This design was run with a modified .lib file in place of the original IHP SG13G2 PDK's. Gate delays, capacitances and power were changed (see the excerpt below), so these are not the results of the original IHP SG13G2. The PDK's .lef, .gds and wire RC files are unchanged.

===== src/rtl/easyobv_pkg.sv =====
// Shared types and constants for the easyobv AXI-Stream traffic sink.
package easyobv_pkg;

   typedef enum logic [1:0] {
      RM_ALWAYS = 2'd0,
      RM_LFSR   = 2'd1,
      RM_DUTY   = 2'd2,
      RM_NEVER  = 2'd3
   } ready_mode_e;

   typedef enum logic {
      ST_IDLE = 1'b0,
      ST_BODY = 1'b1
   } state_e;

   // x^16 + x^14 + x^13 + x^11 -> state bits 15, 13, 12, 10
   localparam logic [15:0] LFSR_SEED = 16'hACE1;
   localparam logic [15:0] LFSR_TAPS = 16'hB400;

endpackage


===== src/rtl/easyobv_lfsr16.sv =====
// 16-bit Fibonacci LFSR, shifts left with the XOR of the tapped bits entering at bit 0.
module easyobv_lfsr16
   import easyobv_pkg::*;
#(
   parameter logic [15:0] SEED = LFSR_SEED,
   parameter logic [15:0] TAPS = LFSR_TAPS
) (
   input  logic        clk,
   input  logic        rst_n,
   input  logic        step,
   output logic [15:0] lfsr
);

   logic [15:0] lfsr_q, lfsr_d;

   always_comb begin
      lfsr_d = lfsr_q;
      if (step) lfsr_d = {lfsr_q[14:0], ^(lfsr_q & TAPS)};
   end

   always_ff @(posedge clk or negedge rst_n) begin
      if (!rst_n) lfsr_q <= SEED;
      else        lfsr_q <= lfsr_d;
   end

   assign lfsr = lfsr_q;

endmodule


===== src/rtl/easyobv_axis_sink.sv =====
// AXI-Stream traffic sink: programmable backpressure, packet framing checks and statistics.
//
// state   | meaning
// ST_IDLE | between packets; the next accepted beat starts a packet
// ST_BODY | mid-packet; tracking length and idle cycles
module easyobv_axis_sink
   import easyobv_pkg::*;
#(
   parameter int unsigned DWIDTH        = 32,
   parameter int unsigned HAS_KEEP      = 0,
   parameter int unsigned HAS_LAST      = 0,
   parameter int unsigned MAX_PKT_BEATS = 1024,
   parameter int unsigned TIMEOUT_BITS  = 16
) (
   input  logic                    clk,
   input  logic                    rst_n,
   input  logic [DWIDTH-1:0]       s_tdata,
   input  logic                    s_tvalid,
   input  logic [DWIDTH/8-1:0]     s_tkeep,
   input  logic                    s_tlast,
   output logic                    s_tready,
   input  logic                    enable,
   input  logic                    clear,
   input  logic [1:0]              ready_mode,
   input  logic [7:0]              ready_thresh,
   input  logic [7:0]              on_cycles,
   input  logic [7:0]              off_cycles,
   input  logic [TIMEOUT_BITS-1:0] timeout_val,
   output logic [63:0]             beat_cnt,
   output logic [63:0]             pkt_cnt,
   output logic [63:0]             byte_cnt,
   output logic [63:0]             stall_cnt,
   output logic [31:0]             max_pkt_len,
   output logic                    frame_err,
   output logic                    timeout
);

   localparam int unsigned KEEP_W = DWIDTH / 8;

   logic [15:0] lfsr_val;
   logic        unused_sig;

   logic                    ready_q, ready_d;
   logic                    duty_on_q, duty_on_d;
   logic [7:0]              duty_cnt_q, duty_cnt_d;
   state_e                  state_q, state_d;
   logic [31:0]             len_q, len_d, len_inc;
   logic [TIMEOUT_BITS-1:0] idle_q, idle_d;
   logic [63:0]             beat_q, beat_d, pkt_q, pkt_d;
   logic [63:0]             byte_q, byte_d, stall_q, stall_d;
   logic [31:0]             max_q, max_d;
   logic                    frame_q, frame_d, timeout_q, timeout_d;

   logic        accept;
   logic        tlast_eff;
   logic [63:0] beat_bytes;

   easyobv_lfsr16 #(
      .SEED (LFSR_SEED),
      .TAPS (LFSR_TAPS)
   ) u_lfsr (
      .clk   (clk),
      .rst_n (rst_n),
      .step  (1'b1),
      .lfsr  (lfsr_val)
   );

   assign unused_sig = ^{s_tdata, s_tkeep, s_tlast, lfsr_val[15:8]};

   assign accept    = s_tvalid && ready_q;
   assign tlast_eff = (HAS_LAST != 0) ? s_tlast : 1'b1;
   assign len_inc   = (len_q == '1) ? len_q : len_q + 32'd1;

   always_comb begin
      beat_bytes = 64'(KEEP_W);
      if (HAS_KEEP != 0) begin
         beat_bytes = '0;
         for (int i = 0; i < int'(KEEP_W); i++) beat_bytes = beat_bytes + 64'(s_tkeep[i]);
      end
   end

   // Duty counter free-runs in every mode so switching into mode 2 picks up a live pattern.
   always_comb begin
      duty_on_d  = duty_on_q;
      duty_cnt_d = duty_cnt_q + 8'd1;
      if (duty_on_q) begin
         if (duty_cnt_d >= on_cycles) begin
            duty_cnt_d = '0;
            duty_on_d  = 1'b0;
         end
      end else if (duty_cnt_d >= off_cycles) begin
         duty_cnt_d = '0;
         duty_on_d  = 1'b1;
      end
   end

   always_comb begin
      ready_d = 1'b0;
      if (enable) begin
         case (ready_mode_e'(ready_mode))
            RM_ALWAYS: ready_d = 1'b1;
            RM_LFSR:   ready_d = (lfsr_val[7:0] < ready_thresh);
            RM_DUTY: begin
               if (on_cycles == 8'd0)       ready_d = 1'b0;
               else if (off_cycles == 8'd0) ready_d = 1'b1;
               else                         ready_d = duty_on_q;
            end
            RM_NEVER:  ready_d = 1'b0;
            default:   ready_d = 1'b0;
         endcase
      end
   end

   always_comb begin
      state_d   = state_q;
      len_d     = len_q;
      idle_d    = idle_q;
      beat_d    = beat_q;
      pkt_d     = pkt_q;
      byte_d    = byte_q;
      stall_d   = stall_q;
      max_d     = max_q;
      frame_d   = frame_q;
      timeout_d = timeout_q;

      if (clear) begin
         state_d   = ST_IDLE;
         len_d     = '0;
         idle_d    = '0;
         beat_d    = '0;
         pkt_d     = '0;
         byte_d    = '0;
         stall_d   = '0;
         max_d     = '0;
         frame_d   = 1'b0;
         timeout_d = 1'b0;
      end else begin
         if (accept) begin
            beat_d = beat_q + 64'd1;
            byte_d = byte_q + beat_bytes;
         end
         if (s_tvalid && !ready_q) stall_d = stall_q + 64'd1;

         case (state_q)
            ST_IDLE: begin
               if (accept) begin
                  idle_d = timeout_val;
                  if (tlast_eff) begin
                     pkt_d = pkt_q + 64'd1;
                     max_d = (max_q < 32'd1) ? 32'd1 : max_q;
                     len_d = '0;
                  end else begin
                     state_d = ST_BODY;
                     len_d   = 32'd1;
                  end
               end
            end
            ST_BODY: begin
               if (accept) begin
                  idle_d = timeout_val;
                  len_d  = len_inc;
                  if (tlast_eff) begin
                     pkt_d   = pkt_q + 64'd1;
                     max_d   = (len_inc > max_q) ? len_inc : max_q;
                     state_d = ST_IDLE;
                     len_d   = '0;
                  end else if (len_inc >= MAX_PKT_BEATS) begin
                     // Oversized packet is closed and counted; later beats start afresh.
                     frame_d = 1'b1;
                     pkt_d   = pkt_q + 64'd1;
                     state_d = ST_IDLE;
                     len_d   = '0;
                  end
               end else if (timeout_val != '0) begin
                  if (idle_q <= TIMEOUT_BITS'(1)) begin
                     timeout_d = 1'b1;
                     state_d   = ST_IDLE;
                     len_d     = '0;
                  end else begin
                     idle_d = idle_q - TIMEOUT_BITS'(1);
                  end
               end
            end
            default: state_d = ST_IDLE;
         endcase
      end
   end

   always_ff @(posedge clk or negedge rst_n) begin
      if (!rst_n) begin
         ready_q    <= 1'b0;
         duty_on_q  <= 1'b1;
         duty_cnt_q <= '0;
         state_q    <= ST_IDLE;
         len_q      <= '0;
         idle_q     <= '0;
         beat_q     <= '0;
         pkt_q      <= '0;
         byte_q     <= '0;
         stall_q    <= '0;
         max_q      <= '0;
         frame_q    <= 1'b0;
         timeout_q  <= 1'b0;
      end else begin
         ready_q    <= ready_d;
         duty_on_q  <= duty_on_d;
         duty_cnt_q <= duty_cnt_d;
         state_q    <= state_d;
         len_q      <= len_d;
         idle_q     <= idle_d;
         beat_q     <= beat_d;
         pkt_q      <= pkt_d;
         byte_q     <= byte_d;
         stall_q    <= stall_d;
         max_q      <= max_d;
         frame_q    <= frame_d;
         timeout_q  <= timeout_d;
      end
   end

   assign s_tready    = ready_q;
   assign beat_cnt    = beat_q;
   assign pkt_cnt     = pkt_q;
   assign byte_cnt    = byte_q;
   assign stall_cnt   = stall_q;
   assign max_pkt_len = max_q;
   assign frame_err   = frame_q;
   assign timeout     = timeout_q;

endmodule


===== config.mk =====
export PLATFORM = ihp-sg13g2
export DESIGN_NAME = easyobv_axis_sink
export DESIGN_NICKNAME = d
export VERILOG_FILES = /design/src/rtl/easyobv_pkg.sv /design/src/rtl/easyobv_lfsr16.sv /design/src/rtl/easyobv_axis_sink.sv
export SDC_FILE = /design/constraint.sdc
export NUM_CORES = 1
export LEC_CHECK = 0
export ABC_AREA = 1
export CAP_MARGIN = 10
export CORE_UTILIZATION = 40
export CTS_BUF_LIST = sg13g2_buf_4
export CTS_CLUSTER_SIZE = 4
export DETAILED_ROUTE_END_ITERATION = 10
export DONT_BUFFER_PORTS = 1
export LIB_FILES = /design/modified/sg13g2_stdcell_typ_1p20V_25C.lib
export PLACE_DENSITY_LB_ADDON = 0.05
export SLEW_MARGIN = 5
export SYNTH_ARGS = -nofsm -noshare
export SYNTH_HDL_FRONTEND = slang
export SYNTH_HIERARCHICAL = 1
export SYNTH_SLANG_ARGS = --single-unit

===== constraint.sdc =====
create_clock -name clk -period 2.91 [get_ports clk]
set_clock_uncertainty 0.1 [all_clocks]
set_input_delay 0.291 -clock clk [delete_from_list [all_inputs] [get_ports clk]]
set_output_delay 0.291 -clock clk [all_outputs]
set_load 0.02 [all_outputs]

===== ihp-sg13g2_excerpts/config.mk =====
# Excerpt of ihp-sg13g2/config.mk
# The design's config.mk overrides what is set with ?=.
export DONT_USE_CELLS += \
sg13g2_lgcp_1 \
sg13g2_sighold \
sg13g2_slgcp_1 \
sg13g2_dfrbp_2
export CORE_MARGIN ?= 17.5
export PLACE_DENSITY ?= 0.65
export MIN_ROUTING_LAYER    ?= Metal2
export MAX_ROUTING_LAYER    ?= Metal5

===== ihp-sg13g2_excerpts/tech.lef =====
# Excerpt of ihp-sg13g2/lef/sg13g2_tech.lef
LAYER Metal2
  TYPE ROUTING ;
  DIRECTION VERTICAL ;
  PITCH 0.48 ;
  WIDTH 0.20 ;
END Metal2
LAYER Metal3
  TYPE ROUTING ;
  DIRECTION HORIZONTAL ;
  PITCH 0.42 ;
  WIDTH 0.20 ;
END Metal3
LAYER Metal4
  TYPE ROUTING ;
  DIRECTION VERTICAL ;
  PITCH 0.48 ;
  WIDTH 0.20 ;
END Metal4
LAYER Metal5
  TYPE ROUTING ;
  DIRECTION HORIZONTAL ;
  PITCH 0.42 ;
  WIDTH 0.20 ;
END Metal5
# Excerpt of ihp-sg13g2/lef/sg13g2_stdcell.lef
SITE CoreSite
  CLASS CORE ;
  SIZE 0.48 BY 3.78 ;
END CoreSite

===== ihp-sg13g2_excerpts/setRC.tcl =====
# Excerpt of ihp-sg13g2/setRC.tcl
# Resistance in kohm and capacitance in pF, per um of wire. Final timing uses extracted values instead.
set_layer_rc -layer Metal2 -resistance 2.53519E-03 -capacitance 1.69121E-04
set_layer_rc -layer Metal3 -resistance 1.54329E-03 -capacitance 1.82832E-04
set_layer_rc -layer Metal4 -resistance 6.31424E-04 -capacitance 1.66454E-04
set_layer_rc -layer Metal5 -resistance 6.84051E-04 -capacitance 8.57431E-05
set_wire_rc -signal -resistance 2.07259E-03 -capacitance 1.73072E-04
set_wire_rc -clock -resistance 2.48603E-03 -capacitance 1.44812E-04

===== ihp-sg13g2_excerpts/modified/cells.lib =====
/* modified .lib (not the original values) */
/* Excerpt of the modified library that the flow read. Cells: for some kinds of gate, the type with
   the most instances after synthesis of the first run. It also covers part of the worst setup path
   after layout of the first run. Delay tables are given for some arcs of that path, cut to the rows
   and columns near its slews and loads. The other tables are samples, cut to their first index
   points. Everything else is left out. */
/* /design/modified/sg13g2_stdcell_typ_1p20V_25C.lib (modified) */
library (sg13g2_stdcell_typ_1p20V_25C) {
  delay_model : table_lookup;
  capacitive_load_unit (1,pf);
  leakage_power_unit : "1pW";
  time_unit : "1ns";
  voltage_unit : "1V";
  nom_voltage : 1.2;
  power_lut_template (POWER_7x7ds1) {
    variable_1 : input_transition_time;
    variable_2 : total_output_net_capacitance;
  }
  lu_table_template (TIMING_DELAY_7x7ds1) {
    variable_1 : input_net_transition;
    variable_2 : total_output_net_capacitance;
  }
  power_lut_template (passive_POWER_7x1ds1) {
    variable_1 : input_transition_time;
  }
  cell (sg13g2_a21oi_1) {
    area : 9.072;
    cell_leakage_power : 83.5682;
    pin (Y) {
      direction : "output";
      function : "!((A1*A2)+B1)";
      timing () {
        related_pin : "A1";
        timing_sense : negative_unate;
        timing_type : combinational;
        cell_rise (TIMING_DELAY_7x7ds1) {
          index_1 ("0.0186, 0.0966");
          index_2 ("0.001, 0.0234");
          values ( \
            "0.0731799, 0.278777", \
            "0.113331, 0.329413" \
          );
        }
      }
    }
    pin (A1) {
      direction : "input";
      capacitance : 0.00452088;
      rise_capacitance : 0.00447888;
      fall_capacitance : 0.00456288;
    }
    pin (A2) {
      direction : "input";
      capacitance : 0.00457424;
      rise_capacitance : 0.00464373;
      fall_capacitance : 0.00450474;
    }
    pin (B1) {
      direction : "input";
      capacitance : 0.00431743;
      rise_capacitance : 0.0044232;
      fall_capacitance : 0.00421168;
    }
  }
  cell (sg13g2_and3_1) {
    area : 12.7008;
    cell_leakage_power : 165.728;
    pin (X) {
      direction : "output";
      function : "(A*B*C)";
      timing () {
        related_pin : "A";
        timing_sense : positive_unate;
        timing_type : combinational;
        cell_rise (TIMING_DELAY_7x7ds1) {
          index_1 ("0.0186, 0.0966");
          index_2 ("0.001, 0.0234");
          values ( \
            "0.11777, 0.216815", \
            "0.159427, 0.259142" \
          );
        }
      }
    }
    pin (A) {
      direction : "input";
      capacitance : 0.00367679;
      rise_capacitance : 0.00366647;
      fall_capacitance : 0.0036871;
    }
    pin (B) {
      direction : "input";
      capacitance : 0.00364589;
      rise_capacitance : 0.00370697;
      fall_capacitance : 0.00358482;
    }
    pin (C) {
      direction : "input";
      capacitance : 0.0036576;
      rise_capacitance : 0.00373608;
      fall_capacitance : 0.00357911;
    }
  }
  cell (sg13g2_buf_1) {
    area : 7.2576;
    cell_leakage_power : 83.8409;
    pin (X) {
      direction : "output";
      function : "A";
      timing () {
        related_pin : "A";
        timing_sense : positive_unate;
        timing_type : combinational;
        cell_rise (TIMING_DELAY_7x7ds1) {
          index_1 ("0.0186, 0.0966");
          index_2 ("0.001, 0.0234, 0.039");
          values ( \
            "0.0656052, 0.152216, 0.209736", \
            "0.109526, 0.196981, 0.254595" \
          );
        }
      }
    }
    pin (A) {
      direction : "input";
      capacitance : 0.00285187;
      rise_capacitance : 0.00288884;
      fall_capacitance : 0.0028149;
    }
  }
  cell (sg13g2_dfrbpq_1) {
    area : 48.9888;
    cell_leakage_power : 444.149;
    pin (Q) {
      direction : "output";
      function : "IQ";
      timing () {
        related_pin : "CLK";
        timing_sense : non_unate;
        timing_type : rising_edge;
        cell_rise (TIMING_DELAY_7x7ds1) {
          index_1 ("0.0186, 0.0966");
          index_2 ("0.001, 0.0234");
          values ( \
            "0.198516, 0.281376", \
            "0.246231, 0.329822" \
          );
        }
      }
    }
    pin (CLK) {
      direction : "input";
      capacitance : 0.00368367;
      rise_capacitance : 0.00394924;
      fall_capacitance : 0.00337385;
      internal_power () {
        rise_power (passive_POWER_7x1ds1) {
          index_1 ("0.0186, 0.0966, 0.174");
          values ( \
            "0.0209889, 0.0202549, 0.0203051" \
          );
        }
      }
    }
    pin (D) {
      direction : "input";
      capacitance : 0.00188809;
      rise_capacitance : 0.00187467;
      fall_capacitance : 0.00190153;
    }
    pin (RESET_B) {
      direction : "input";
      capacitance : 0.00676526;
      rise_capacitance : 0.00677846;
      fall_capacitance : 0.00675425;
    }
    ff (IQ,IQN) {
      clear : "RESET_B'";
      clocked_on : "CLK";
      next_state : "D";
    }
  }
  cell (sg13g2_inv_1) {
    area : 5.4432;
    cell_leakage_power : 80.6441;
    pin (Y) {
      direction : "output";
      function : "!(A)";
      timing () {
        related_pin : "A";
        timing_sense : negative_unate;
        timing_type : combinational;
        cell_rise (TIMING_DELAY_7x7ds1) {
          index_1 ("0.0186, 0.0966, 0.174");
          index_2 ("0.001, 0.0234");
          values ( \
            "0.0220042, 0.0908397", \
            "0.0426217, 0.136296", \
            "0.0529215, 0.172302" \
          );
        }
      }
      internal_power () {
        related_pin : "A";
        rise_power (POWER_7x7ds1) {
          index_1 ("0.0186, 0.0966");
          index_2 ("0.001, 0.0234");
          values ( \
            "0.00171576, 0.00220636", \
            "0.00171525, 0.00193326" \
          );
        }
      }
    }
    pin (A) {
      direction : "input";
      capacitance : 0.00372769;
      rise_capacitance : 0.00379496;
      fall_capacitance : 0.00366042;
    }
  }
  cell (sg13g2_mux2_1) {
    area : 18.144;
    cell_leakage_power : 330.094;
    pin (X) {
      direction : "output";
      function : "(!S*A0)+(S*A1)";
      timing () {
        related_pin : "A0";
        timing_sense : positive_unate;
        timing_type : combinational;
        cell_rise (TIMING_DELAY_7x7ds1) {
          index_1 ("0.0186, 0.0966");
          index_2 ("0.001, 0.0234, 0.039");
          values ( \
            "0.0940926, 0.1782, 0.231068", \
            "0.136389, 0.220893, 0.273875" \
          );
        }
      }
    }
    pin (A0) {
      direction : "input";
      capacitance : 0.00286397;
      rise_capacitance : 0.0029077;
      fall_capacitance : 0.00282022;
    }
    pin (A1) {
      direction : "input";
      capacitance : 0.00297115;
      rise_capacitance : 0.00301471;
      fall_capacitance : 0.00292759;
    }
    pin (S) {
      direction : "input";
      capacitance : 0.00520182;
      rise_capacitance : 0.00524949;
      fall_capacitance : 0.00515415;
    }
  }
  cell (sg13g2_nand2_1) {
    area : 7.2576;
    cell_leakage_power : 96.6823;
    pin (Y) {
      direction : "output";
      function : "!(A*B)";
      internal_power () {
        related_pin : "B";
        rise_power (POWER_7x7ds1) {
          index_1 ("0.0186, 0.0966");
          index_2 ("0.001, 0.0234, 0.039");
          values ( \
            "0.00237851, 0.00255841, 0.00252831", \
            "0.00219249, 0.00239242, 0.00239876" \
          );
        }
      }
    }
    pin (A) {
      direction : "input";
      capacitance : 0.00294365;
      rise_capacitance : 0.00298619;
      fall_capacitance : 0.0029011;
    }
    pin (B) {
      direction : "input";
      capacitance : 0.00303768;
      rise_capacitance : 0.00315795;
      fall_capacitance : 0.0029174;
    }
  }
  cell (sg13g2_nand2_2) {
    area : 10.8864;
    pin (Y) {
      direction : "output";
      function : "!(A*B)";
      timing () {
        related_pin : "A";
        timing_sense : negative_unate;
        timing_type : combinational;
        cell_fall (TIMING_DELAY_7x7ds1) {
          index_1 ("0.0186, 0.0966, 0.174");
          index_2 ("0.001, 0.0468");
          values ( \
            "0.0299797, 0.138766", \
            "0.0525573, 0.183476", \
            "0.0652962, 0.22231" \
          );
        }
      }
    }
    pin (A) {
      direction : "input";
      capacitance : 0.00570345;
      rise_capacitance : 0.0057979;
      fall_capacitance : 0.00560901;
    }
    pin (B) {
      direction : "input";
      capacitance : 0.00582739;
      rise_capacitance : 0.00607136;
      fall_capacitance : 0.00558343;
    }
  }
  cell (sg13g2_nand2b_1) {
    area : 9.072;
    pin (Y) {
      direction : "output";
      function : "!(!A_N*B)";
      timing () {
        related_pin : "B";
        timing_sense : negative_unate;
        timing_type : combinational;
        cell_rise (TIMING_DELAY_7x7ds1) {
          index_1 ("0.0966, 0.174");
          index_2 ("0.001, 0.0234, 0.039");
          values ( \
            "0.0565263, 0.144534, 0.192597", \
            "0.0714671, 0.181957, 0.235384" \
          );
        }
      }
    }
    pin (A_N) {
      direction : "input";
      capacitance : 0.00228702;
      rise_capacitance : 0.00231754;
      fall_capacitance : 0.00225651;
    }
    pin (B) {
      direction : "input";
      capacitance : 0.00308588;
      rise_capacitance : 0.00320658;
      fall_capacitance : 0.00296518;
    }
  }
  cell (sg13g2_nand3_1) {
    area : 9.072;
    pin (Y) {
      direction : "output";
      function : "!(A*B*C)";
      timing () {
        related_pin : "C";
        timing_sense : negative_unate;
        timing_type : combinational;
        cell_fall (TIMING_DELAY_7x7ds1) {
          index_1 ("0.0186, 0.0966, 0.174");
          index_2 ("0.001, 0.0234");
          values ( \
            "0.0617232, 0.207914", \
            "0.0895243, 0.241664", \
            "0.10788, 0.270198" \
          );
        }
      }
    }
    pin (A) {
      direction : "input";
      capacitance : 0.00293737;
      rise_capacitance : 0.00297405;
      fall_capacitance : 0.00290068;
    }
    pin (B) {
      direction : "input";
      capacitance : 0.00306968;
      rise_capacitance : 0.00317721;
      fall_capacitance : 0.00296215;
    }
    pin (C) {
      direction : "input";
      capacitance : 0.00303875;
      rise_capacitance : 0.00316226;
      fall_capacitance : 0.00291525;
    }
  }
  cell (sg13g2_nor2_1) {
    area : 7.2576;
    cell_leakage_power : 75.4604;
    pin (Y) {
      direction : "output";
      function : "!(A+B)";
      timing () {
        related_pin : "B";
        timing_sense : negative_unate;
        timing_type : combinational;
        cell_rise (TIMING_DELAY_7x7ds1) {
          index_1 ("0.0186, 0.0966");
          index_2 ("0.001, 0.0234");
          values ( \
            "0.0432413, 0.204818", \
            "0.0711483, 0.247889" \
          );
        }
      }
    }
    pin (A) {
      direction : "input";
      capacitance : 0.00383126;
      rise_capacitance : 0.00379535;
      fall_capacitance : 0.00386717;
    }
    pin (B) {
      direction : "input";
      capacitance : 0.00367802;
      rise_capacitance : 0.00377089;
      fall_capacitance : 0.00358513;
    }
  }
  cell (sg13g2_o21ai_1) {
    area : 9.072;
    cell_leakage_power : 77.2504;
    pin (Y) {
      direction : "output";
      function : "!((A1+A2)*B1)";
      timing () {
        related_pin : "A1";
        timing_sense : negative_unate;
        timing_type : combinational;
        cell_rise (TIMING_DELAY_7x7ds1) {
          index_1 ("0.0186, 0.0966, 0.174");
          index_2 ("0.001, 0.0234, 0.039");
          values ( \
            "0.114299, 0.382402, 0.565983", \
            "0.163046, 0.437815, 0.621879", \
            "0.194742, 0.485238, 0.669976" \
          );
        }
      }
    }
    pin (A1) {
      direction : "input";
      capacitance : 0.003911;
      rise_capacitance : 0.00401845;
      fall_capacitance : 0.00380355;
    }
    pin (A2) {
      direction : "input";
      capacitance : 0.0038751;
      rise_capacitance : 0.00409195;
      fall_capacitance : 0.00365825;
    }
    pin (B1) {
      direction : "input";
      capacitance : 0.00372317;
      rise_capacitance : 0.00382756;
      fall_capacitance : 0.00361878;
    }
  }
  cell (sg13g2_or2_1) {
    area : 9.072;
    cell_leakage_power : 132.129;
    pin (X) {
      direction : "output";
      function : "(A+B)";
      timing () {
        related_pin : "A";
        timing_sense : positive_unate;
        timing_type : combinational;
        cell_rise (TIMING_DELAY_7x7ds1) {
          index_1 ("0.0186, 0.0966");
          index_2 ("0.001, 0.0234");
          values ( \
            "0.0704584, 0.152926", \
            "0.116913, 0.200035" \
          );
        }
      }
    }
    pin (A) {
      direction : "input";
      capacitance : 0.00249344;
      rise_capacitance : 0.00248389;
      fall_capacitance : 0.00250297;
    }
    pin (B) {
      direction : "input";
      capacitance : 0.00232009;
      rise_capacitance : 0.00237245;
      fall_capacitance : 0.00226772;
    }
  }
  cell (sg13g2_tiehi) {
    area : 7.2576;
    cell_leakage_power : 70.8406;
    pin (L_HI) {
      direction : "output";
      function : "1";
    }
  }
  cell (sg13g2_xnor2_1) {
    area : 14.5152;
    cell_leakage_power : 194.767;
    pin (Y) {
      direction : "output";
      function : "!(A^B)";
      timing () {
        related_pin : "A";
        timing_sense : non_unate;
        timing_type : combinational;
        cell_rise (TIMING_DELAY_7x7ds1) {
          index_1 ("0.0186, 0.0966, 0.174");
          index_2 ("0.001, 0.0234");
          values ( \
            "0.0598357, 0.205057", \
            "0.0901316, 0.240441", \
            "0.108952, 0.271004" \
          );
        }
      }
    }
    pin (A) {
      direction : "input";
      capacitance : 0.00736454;
      rise_capacitance : 0.00740802;
      fall_capacitance : 0.00732107;
    }
    pin (B) {
      direction : "input";
      capacitance : 0.00666569;
      rise_capacitance : 0.00669359;
      fall_capacitance : 0.00663778;
    }
  }
}

The following results are with the modified .lib, not the original.
# Cells and area after synthesis of the first run, for the excerpt's cell types
[synth_cell_usage]
columns = ["cell", "count", "total_area_um2"]
rows = [
  ["inv_1", 438, 2384.1],
  ["nand2_1", 339, 2460.3],
  ["dfrbpq_1", 299, 14647.7],
  ["nor2_1", 180, 1306.4],
  ["nand3_1", 149, 1351.7],
  ["o21ai_1", 129, 1170.3],
  ["a21oi_1", 117, 1061.4],
  ["nand2b_1", 108, 979.8],
  ["buf_1", 81, 587.9],
  ["and3_1", 27, 342.9],
  ["or2_1", 15, 136.1],
  ["nand2_2", 14, 152.4],
  ["xnor2_1", 7, 101.6],
  ["mux2_1", 2, 36.3],
  ["tiehi", 1, 7.3],
  ["other types (22)", 289, 3148.0],
  ["total", 2195, 29874.1],
]

# Slew, load and delay along the final worst setup path of the first run
# Loads are pin plus wire capacitance. Wire resistance can move a delay away from a plain table lookup.
[layout_launch]
path_kind = "reg-to-reg"
launch_clock_arrival_ns = 0.6573
[layout_arcs]
columns = ["cell", "arc", "edge_in_out", "wire_delay_in_ns", "in_slew_ns", "load_cap_pF", "arc_delay_ns"]
rows = [
  ["dfrbpq_1", "CLK to Q", "rise to rise", 0.0000, 0.0504, 0.0072, 0.2409],
  ["nand3_1", "C to Y", "rise to fall", 0.0000, 0.0501, 0.0132, 0.1535],
  ["nor4_2", "D to Y", "fall to rise", 0.0002, 0.1416, 0.0090, 0.1789],
  ["nand4_1", "D to Y", "rise to fall", 0.0001, 0.1780, 0.0165, 0.2769],
  ["nor2_1", "A to Y", "fall to rise", 0.0003, 0.2334, 0.0074, 0.1601],
  ["nand3_1", "B to Y", "rise to fall", 0.0000, 0.1243, 0.0186, 0.2187],
  ["nor2_2", "A to Y", "fall to rise", 0.0004, 0.1929, 0.0144, 0.1582],
  ["nand2_2", "A to Y", "rise to fall", 0.0001, 0.1127, 0.0193, 0.1096],
  ["nor2_2", "A to Y", "fall to rise", 0.0002, 0.0874, 0.0144, 0.1264],
  ["nand3_1", "C to Y", "rise to fall", 0.0002, 0.1132, 0.0229, 0.2442],
  ["nor2_2", "A to Y", "fall to rise", 0.0004, 0.2384, 0.0254, 0.2230],
  ["nand3_1", "A to Y", "rise to fall", 0.0004, 0.1711, 0.0072, 0.1416],
  ["nand2b_1", "B to Y", "fall to rise", 0.0000, 0.1120, 0.0035, 0.0698],
  ["nand2_1", "A to Y", "rise to fall", 0.0000, 0.0504, 0.0041, 0.0578],
  ["nor2_1", "B to Y", "fall to rise", 0.0000, 0.0532, 0.0043, 0.0804],
]
[layout_capture]
arrival_ns = 3.0999
required_time_ns = 3.3160
setup_slack_ns = 0.2162

The following results are with the modified .lib, not the original.
==> results of run 1 <==
## what timing repair did
action / 4_1_cts / 5_1_grt
gates resized for setup: 0 / 62
hold buffers: 60 / 3
endpoints found under the setup margin: 0 / 96
hold endpoints to repair: 92 / 42
setup buffers: 0 / 53
## critical path: cells and delay by family (launching register included)
family / cells / cell delay [ns]
and+or+nand+nor: 14 / 2.20
DFF: 1 / 0.24
## path summary, 6_finish.rpt
kind | from | to | slack, ns | depth (start not counted)
setup / recovery | byte_cnt[4] | byte_cnt[60] | 0.22 | 14
hold / removal | on_cycles[6] | duty_cnt_q[5] | 0.07 | 6
setup reg to reg | byte_cnt[4] | byte_cnt[60] | 0.22 | 14
hold reg to reg | u_lfsr/lfsr[9] | u_lfsr/lfsr[10] | 0.31 | 1
max in group asynchronous | rst_n | pkt_cnt[18] | 1.28 | 1
min in group asynchronous | rst_n | beat_cnt[51] | 0.18 | 1
## routing by layer
layer,vias up,global-route usage,wire length [µm],part of all wire
Metal5,-,0,38,0.00054
Metal4,2,0,991,0.014
Metal3,181,0.1585,32300,0.46
Metal2,6742,0.2248,37490,0.53
Metal1,7762,-,-,-
## sequential cells by signal, summed over array words and instances, names as in the netlist
| name | flops |
|---|---|
| beat_cnt | 64 |
| duty_on_q | 1 |
| u_lfsr/lfsr | 16 |
| idle_q | 16 |
| byte_cnt | 62 |
| timeout | 1 |
| pkt_cnt | 64 |
| max_pkt_len | 1 |
| stall_cnt | 64 |
| s_tready | 1 |
| state_q | 1 |
| duty_cnt_q | 8 |
## through the flow
stage	utilization	setup TNS [ns]	cells	hold WS [ns]	total power [mW]
2_1_floorplan	-	0	2229	0.2637	11.41
3_3_place_gp	0.4175	0	2310	0.2797	11.49
3_5_place_dp	0.4175	0	2310	0.2933	11.49
4_1_cts	0.4502	0	2468	-0.3391	14.27
5_1_grt	0.4599	-0.4036	2523	0.01317	14.66
6_report	0.4599	0	2523	0.07033	14.34
## power by group through the flow
stage / clock [mW] / combinational, mW / sequential [mW]
6_report: 2.87 / 0.646 / 10.8
5_1_grt: 3.10 / 0.728 / 10.8
4_1_cts: 2.90 / 0.565 / 10.8
3_5_place_dp: 0 / 0.513 / 11.0
3_3_place_gp: 0 / 0.507 / 11.0
2_1_floorplan: 0 / 0.443 / 11.0
## final cells by class
type,instances,area [µm²]
flip-flops and latches,299,14650
inverters,442,2424
clock inverters,1,5.443
multi-input cells,1350,12090
repair buffers,297,2812
fillers,4570,39520
clock buffers,97,1408
tie cells,37,268.5
==> flow_metrics.env, run 1 <==
export IMPL_result_of_the_run="finished with violations"
export IMPL_failed_checks="max-fanout violations"
export IMPL_n_antenna_cell=0
export IMPL_hp_class="in2reg"
export IMPL_critical_path_most_common_cell="sg13g2_nand3_1"
export IMPL_power_share_switching=0.1225
export IMPL_cts_sinks=299
export IMPL_report_final_setup_viol=0
export IMPL_clk_transition_reported_paths_ns=0.06
export IMPL_pin_count=375
export IMPL_endpoint_kind="register"
export IMPL_synth_avg_cell_area_um2=13.61
export IMPL_maxSlewViolCount=0
export IMPL_setup_slack_ns=0.2162
export IMPL_worstPathArrival_ns=3.10
export IMPL_grt_start_max_net_pins=286
export IMPL_place_area_mm2=0.03055
export IMPL_ctsHtreeMaxLevel=4
export IMPL_place_gp_congestion=0.5411
export IMPL_p_leak_nw=3014
export IMPL_drc=0
export IMPL_place_hpwl_um=51920
export IMPL_cp_max_fo=5
export IMPL_clk_latency_ns=0.68
export IMPL_die_y_um=308.3
export IMPL_detailedRoute_firstIterationViolations=747
export IMPL_first_global_vias=14710
export IMPL_hold_viol_final=0
export IMPL_setup_worst_path_start_class="register"
export IMPL_maximum_clock_rate_ghz=0.3712
export IMPL_vdd_ir_drop_worst_v=0.02173
export IMPL_wl_um=70830
export IMPL_antenna_left=0
export IMPL_initial_core_util=0.4082
export IMPL_drt_vias_per_instance=5.821
export IMPL_rsz0062_at_grt="yes"
export IMPL_yosys_warnings=4
export IMPL_die_width_um=308.3
export IMPL_timing_max_cap_violations=0
export IMPL_seqPwrFrac=0.755
export IMPL_cp_cell_sequence="nand3_1, nor4_2, nand4_1, nor2_1, nand3_1, nor2_2, nand2_2, nor2_2, nand3_1, nor2_2, nand3_1, nand2b_1, nand2_1, nor2_1"
export IMPL_post_route_cell_area_mm2=0.03365
export IMPL_slowest_delay_ns=0.28
export IMPL_floorplan_die_area_mm2=0.09502
export IMPL_area_of_the_core_mm2=0.07317
export IMPL_timing_slew_headroom=0.3336
export IMPL_fraction_of_final_layout_cells_sized_beyond_drive_strength_1=0.08561
export IMPL_buffer_ports_inserted=0
export IMPL_switchingPower_mw=1.757
export IMPL_grt_overflow_total=0
export IMPL_total_cts_buffers=92
export IMPL_routed_via_count=14690
export IMPL_gate_count_after_technology_mapping=2194
export IMPL_antenna_violations_before_repair=0
export IMPL_cpMaxStageDelayCell="sg13g2_nand4_1"
export IMPL_layout_cells_most_common="sg13g2_inv_1"
export IMPL_layout_cells_most_common_list="sg13g2_inv_1, sg13g2_nand2_1, sg13g2_dfrbpq_1"
export IMPL_clk_path_buf_depth=3
export IMPL_placement_stage_worst_setup_slack_ns=0.04914
export IMPL_placement_rows=71
export IMPL_clock_root_buffer="sg13g2_buf_4"
export IMPL_grt_first_pass_wirelength_um=104900
export IMPL_fanout_violations=4
export IMPL_worst_setup_path_type="reg2reg"
export IMPL_cts_tree="built"
export IMPL_layout_nets=2603
export IMPL_routed_wire_length_per_instance_um=28.07
export IMPL_power_frac_comb=0.045
export IMPL_cp_data_required_time_ns=3.32
export IMPL_pwr_density_cell_mw_per_mm2=426.2
export IMPL_number_of_tap_instances=0
export IMPL_globalRouteTotalUtil=0.09442
export IMPL_syn_cell_area_mm2=0.02987
export IMPL_fin_crit_sh=0.9257
export IMPL_firstDrtPassIters=5
export IMPL_cell_internal_power_mw=12.58
export IMPL_period_minus_ws_final_ns=2.694
export IMPL_max_slew_worst_pin_slew_ns=1.671
export IMPL_pwr_share_clk=0.200
export IMPL_syn_to_final_growth_pct=12.67
Note: power is estimated with default switching activity, not from simulation.
==> run 2, diff against run 1 <==
CTS_BUF_LIST = unset   (was sg13g2_buf_4)
The following results are with the modified .lib, not the original.
==> flow_metrics.env, run 2 (synthesis results as in run 1) <==
export IMPL_antenna_left=0
export IMPL_hold_viol_final=119
export IMPL_maximum_clock_rate_ghz=0.3654
export IMPL_report_final_setup_viol=0
export IMPL_timing_slew_headroom=0.6049
export IMPL_worst_setup_path_type="reg2reg"
export IMPL_layout_cells_most_common_list="sg13g2_inv_1, sg13g2_nand2_1, sg13g2_dfrbpq_1"
export IMPL_place_area_mm2=0.03055
export IMPL_floorplan_die_area_mm2=0.09502
export IMPL_cts_tree="built"
export IMPL_clk_latency_ns=0.62
export IMPL_period_minus_ws_final_ns=2.737
export IMPL_placement_stage_worst_setup_slack_ns=0.04914
export IMPL_wl_um=70700
export IMPL_layout_nets=2585
export IMPL_initial_core_util=0.4082
export IMPL_worstPathArrival_ns=3.10
export IMPL_routed_wire_length_per_instance_um=28.22
export IMPL_vdd_ir_drop_worst_v=0.01602
export IMPL_max_slew_worst_pin_slew_ns=0.9906
export IMPL_clock_root_buffer="sg13g2_buf_8"
export IMPL_timing_max_cap_violations=0
export IMPL_timing_critical_path_from="pkt_cnt[16]"
export IMPL_globalRouteTotalUtil=0.09535
export IMPL_layout_cells_most_common="sg13g2_inv_1"
export IMPL_failed_checks="negative hold slack, max-fanout violations"
export IMPL_cp_data_required_time_ns=3.28
export IMPL_result_of_the_run="finished with violations"
export IMPL_place_gp_congestion=0.5411
export IMPL_hold_ws_ns=-0.1914
export IMPL_final_util=0.4977
export IMPL_slowest_delay_ns=0.25
export IMPL_reg2regPathDepth=16
export IMPL_hp_class="in2async"
export IMPL_detailedRoute_firstIterationViolations=660
export IMPL_grt_overflow_total=0
export IMPL_setup_slack_ns=0.1733
export IMPL_die_width_um=308.3
export IMPL_rrSetupSlack_ns=0.17
export IMPL_kind_of_cell_adding_the_most_delay_to_the_critical_path="simple AND/OR/NAND/NOR gates"
export IMPL_layout_area_seq_mm2=0.01465
export IMPL_pin_count=375
export IMPL_antenna_violations_before_repair=0
export IMPL_die_y_um=308.3
export IMPL_post_route_cell_area_mm2=0.03642
export IMPL_worstPathBufferInverterCount=3
export IMPL_ctsHtreeMaxLevel=4
export IMPL_fraction_of_final_layout_cells_sized_beyond_drive_strength_1=0.08144
export IMPL_place_hpwl_um=51920
export IMPL_area_of_the_core_mm2=0.07317
export IMPL_clk_transition_reported_paths_ns=0.03
export IMPL_grt_first_pass_wirelength_um=105500
export IMPL_setup_worst_path_start_class="register"
export IMPL_cp_cell_sequence="nand2_1, nor2_2, nand2_2, nor2_2, nand4_1, buf_2, buf_1, nor3_2, nand4_1, nor2_2, nand3_1, buf_4, nor3_2, nand3_1, nand2_1, nor2b_1"
export IMPL_endpoint_kind="register"
export IMPL_r2r_start="pkt_cnt[16]"
export IMPL_total_cts_buffers=92
export IMPL_clk_path_buf_depth=3
export IMPL_filler_cell_count=4337
export IMPL_power_total_mw=19.75
export IMPL_post_place_cells=2310
export IMPL_grt_start_max_net_pins=272
export IMPL_cts_sinks=299
export IMPL_number_of_tap_instances=0
export IMPL_cp_max_fo=5
export IMPL_buffer_ports_inserted=0
export IMPL_fanout_violations=2
export IMPL_n_antenna_cell=0
export IMPL_setup_tns_final_ns=0
export IMPL_placement_rows=71
export IMPL_pwr_density_cell_mw_per_mm2=542.5
export IMPL_drc=0
export IMPL_fin_crit_sh=0.9405
export IMPL_routed_via_count=14580
export IMPL_maxSlewViolCount=0
export IMPL_critical_path_most_common_cell="sg13g2_nor2_2"
export IMPL_first_global_vias=14740
export IMPL_p_leak_nw=2880
export IMPL_multiInputGateArea_mm2=0.01204
export IMPL_final_cell_count_no_fill=2505
export IMPL_drt_vias_per_instance=5.820
export IMPL_r2r_end="pkt_cnt[59]"
export IMPL_syn_to_final_growth_pct=21.92
export IMPL_rsz0062_at_grt="yes"
export IMPL_firstDrtPassIters=4
export IMPL_cpMaxStageDelayCell="sg13g2_dfrbpq_1"
[run 2: per-layer routing]
layer	GRT usage	up-vias	routed length [µm]
Metal5	0	-	0
Metal4	0	0	1006
Metal3	0.1603	175	32310
Metal2	0.2268	6667	37390
Metal1	-	7736	-
[run 2: timing repair]
action,4_1_cts,5_1_grt
endpoints found under the setup margin,0,93
setup buffers,0,34
endpoints found under the hold margin,80,19
resized for setup,0,49
hold buffers,61,1
[run 2: worst reg2reg max path, stage by stage (launching register included)]
cell	delay (ns)
sg13g2_dfrbpq_1	0.25
sg13g2_nand2_1	0.09
sg13g2_nor2_2	0.09
sg13g2_nand2_2	0.07
sg13g2_nor2_2	0.13
sg13g2_nand4_1	0.18
sg13g2_buf_2	0.19
sg13g2_buf_1	0.12
sg13g2_nor3_2	0.15
sg13g2_nand4_1	0.24
sg13g2_nor2_2	0.21
sg13g2_nand3_1	0.14
sg13g2_buf_4	0.15
sg13g2_nor3_2	0.18
sg13g2_nand3_1	0.12
sg13g2_nand2_1	0.06
sg13g2_nor2b_1	0.11
[run 2: report_power, final]
group          internal (mW)  switching (mW)  total [mW]
Combinational          0.250           0.332       0.582
Clock                   6.19            2.10        8.30
Sequential              10.8          0.0639        10.9
Total                   17.3            2.50        19.8
[run 2: cell type report]
type,instances,share of cell area
multi-input combinational,1350,0.3306
clock inverter,1,0.0001495
timing repair buffer,279,0.07275
tie,37,0.007374
inverter,442,0.06657
clock buffer,97,0.1202
sequential,299,0.4023
[run 2: worst max path at each step]
stage          cells past startpoint            end  slack, ns
4_1_cts                           17   beat_cnt[60]       0.03
3_3_place_gp                      17  stall_cnt[62]       0.11
6_report                          16    pkt_cnt[59]       0.17
3_5_place_dp                      17   beat_cnt[60]       0.05
5_1_grt                           16    pkt_cnt[59]      -0.08
2_1_floorplan                     20    pkt_cnt[21]       0.38
==> run 3, diff against run 2 <==
clock period = 2.71 ns   (was 2.91 ns; I/O delays follow)
The following results are with the modified .lib, not the original.
==> flow_metrics.env, run 3 (synthesis results as in run 1) <==
export IMPL_maxSlewViolCount=0
export IMPL_max_slew_worst_pin_slew_ns=1.268
export IMPL_antenna_left=0
export IMPL_firstDrtPassIters=5
export IMPL_endpoint_kind="register"
export IMPL_fin_crit_sh=1.011
export IMPL_layout_cells_most_common_list="sg13g2_inv_1, sg13g2_nand2_1, sg13g2_buf_1"
export IMPL_switchingPower_mw=2.755
export IMPL_filler_cell_count=4276
export IMPL_area_of_the_core_mm2=0.07317
export IMPL_post_place_cells=2371
export IMPL_timing_slew_headroom=0.4942
export IMPL_number_of_tap_instances=0
export IMPL_seqPwrFrac=0.549
export IMPL_cp_max_fo=5
export IMPL_multiInputGateArea_mm2=0.01227
export IMPL_cell_internal_power_mw=18.55
export IMPL_antenna_violations_before_repair=0
export IMPL_vdd_ir_drop_worst_v=0.01888
export IMPL_fraction_of_final_layout_cells_sized_beyond_drive_strength_1=0.1171
export IMPL_failed_checks="negative hold slack, max-fanout violations, negative setup slack"
export IMPL_setup_slack_ns=-0.02964
export IMPL_grt_first_pass_wirelength_um=106700
export IMPL_pwr_density_cell_mw_per_mm2=567.7
export IMPL_metal3RoutedLength_um=33090
export IMPL_maximum_clock_rate_ghz=0.3650
export IMPL_hold_viol_final=76
export IMPL_clk_transition_reported_paths_ns=0.03
export IMPL_timing_max_cap_violations=0
export IMPL_wl_metal2_um=37920
export IMPL_buffer_ports_inserted=0
export IMPL_drt_vias_per_instance=5.732
export IMPL_worst_setup_path_type="reg2reg"
export IMPL_period_minus_ws_final_ns=2.740
export IMPL_rsz0062_at_grt="yes"
export IMPL_power_frac_comb=0.032
export IMPL_wl_um=72800
export IMPL_cp_data_required_time_ns=3.09
export IMPL_report_final_setup_viol=2
export IMPL_place_gp_congestion=0.5459
export IMPL_final_cell_count_no_fill=2613
export IMPL_layout_area_seq_mm2=0.01468
export IMPL_grt_start_max_net_pins=276
export IMPL_grt_overflow_total=0
export IMPL_syn_to_final_growth_pct=25.68
export IMPL_ctsHtreeMaxLevel=4
export IMPL_power_total_mw=21.31
export IMPL_p_leak_nw=2801
export IMPL_cts_tree="built"
export IMPL_total_cts_buffers=92
export IMPL_initial_core_util=0.4082
export IMPL_pin_count=375
export IMPL_routed_wire_length_per_instance_um=27.86
export IMPL_layout_cells_most_common="sg13g2_inv_1"
export IMPL_post_route_cell_area_mm2=0.03754
export IMPL_power_share_switching=0.1293
export IMPL_result_of_the_run="finished with violations"
export IMPL_place_hpwl_um=52300
export IMPL_cts_sinks=299
export IMPL_metal4_wire_length_um=1786
export IMPL_setup_tns_final_ns=-0.03192
export IMPL_worstPathArrival_ns=3.12
export IMPL_rrSetupSlack_ns=-0.03
export IMPL_globalRouteTotalUtil=0.09644
export IMPL_clock_root_buffer="sg13g2_buf_8"
export IMPL_clk_path_buf_depth=3
export IMPL_first_global_vias=15080
export IMPL_die_y_um=308.3
export IMPL_n_antenna_cell=0
export IMPL_pwr_share_clk=0.419
export IMPL_floorplan_die_area_mm2=0.09502
export IMPL_clk_latency_ns=0.63
export IMPL_detailedRoute_firstIterationViolations=651
export IMPL_routed_via_count=14980
export IMPL_layout_nets=2693
export IMPL_placement_rows=71
export IMPL_hold_ws_ns=-0.2620
export IMPL_hp_class="in2async"
export IMPL_place_area_mm2=0.03096
export IMPL_drc=0
export IMPL_setup_worst_path_start_class="register"
export IMPL_fanout_violations=3
export IMPL_die_width_um=308.3
==> run 3: power by group through the flow <==
stage / Clock, mW / Sequential (mW) / Combinational [mW]
finish: 8.93 / 11.7 / 0.693
global route: 9.22 / 11.7 / 0.770
CTS: 8.98 / 11.7 / 0.610
detailed placement: 0 / 11.8 / 0.549
global placement: 0 / 11.8 / 0.541
floorplan: 0 / 11.8 / 0.476
==> run 3: repair_timing <==
item                                   in CTS  in global routing
setup buffers                              17                 68
pin swaps                                   4                 79
setup endpoints to repair                  11                154
gates resized for setup                     8                149
endpoints found under the hold margin      86                 32
hold buffers                               58                  7
==> run 3: path summary, 6_finish.rpt <==
check | start | end | depth (start not counted)
worst max-delay path | byte_cnt[4] | byte_cnt[59] | 14
worst min-delay path | rst_n | idle_q[1] | 0
worst max register to register | byte_cnt[4] | byte_cnt[59] | 14
worst min register to register | u_lfsr/lfsr[8] | u_lfsr/lfsr[9] | 1
max in group asynchronous | rst_n | stall_cnt[33] | 1
min in group clk | clear | stall_cnt[31] | 3
==> run 3: area by class of cell <==
class	instances	area share
Timing Repair Buffer	387	0.09280
Sequential cell	299	0.3912
Clock inverter	1	0.0001450
Inverter	442	0.06535
Tie cell	37	0.007154
Clock buffer	97	0.1166
Multi-Input combinational cell	1350	0.3267
==> run 3: worst max-delay path: stages, from the launching register on <==
cell and delay, ns:
sg13g2_dfrbpq_1 0.23, sg13g2_nand3_1 0.15, sg13g2_nor4_2 0.23, sg13g2_nand4_1 0.28, sg13g2_nor2_2 0.14, sg13g2_nand3_1 0.20
sg13g2_nor2_2 0.17, sg13g2_nand2_2 0.10, sg13g2_nor2_2 0.11, sg13g2_nand3_1 0.26, sg13g2_nor2_2 0.23, sg13g2_nand3_1 0.16
sg13g2_buf_1 0.14, sg13g2_nand2_1 0.04, sg13g2_nor2b_1 0.06
==> run 3: routing by layer <==
metal	vias to the layer above	GRT usage	part of all wire
Metal5	-	0	0
Metal2	6800	0.2288	0.52
Metal1	7966	-	-
Metal3	211	0.1602	0.45
Metal4	0	0.002947	0.025
==> run 3: stage by stage <==
stage / setup slack (ns) / util
3_3_place_gp: -0.005369 / 0.4231
5_1_grt: -0.2334 / 0.5130
6_report: -0.02964 / 0.5130
2_1_floorplan: 0.1830 / -
3_5_place_dp: -0.04721 / 0.4231
4_1_cts: -0.001867 / 0.4980
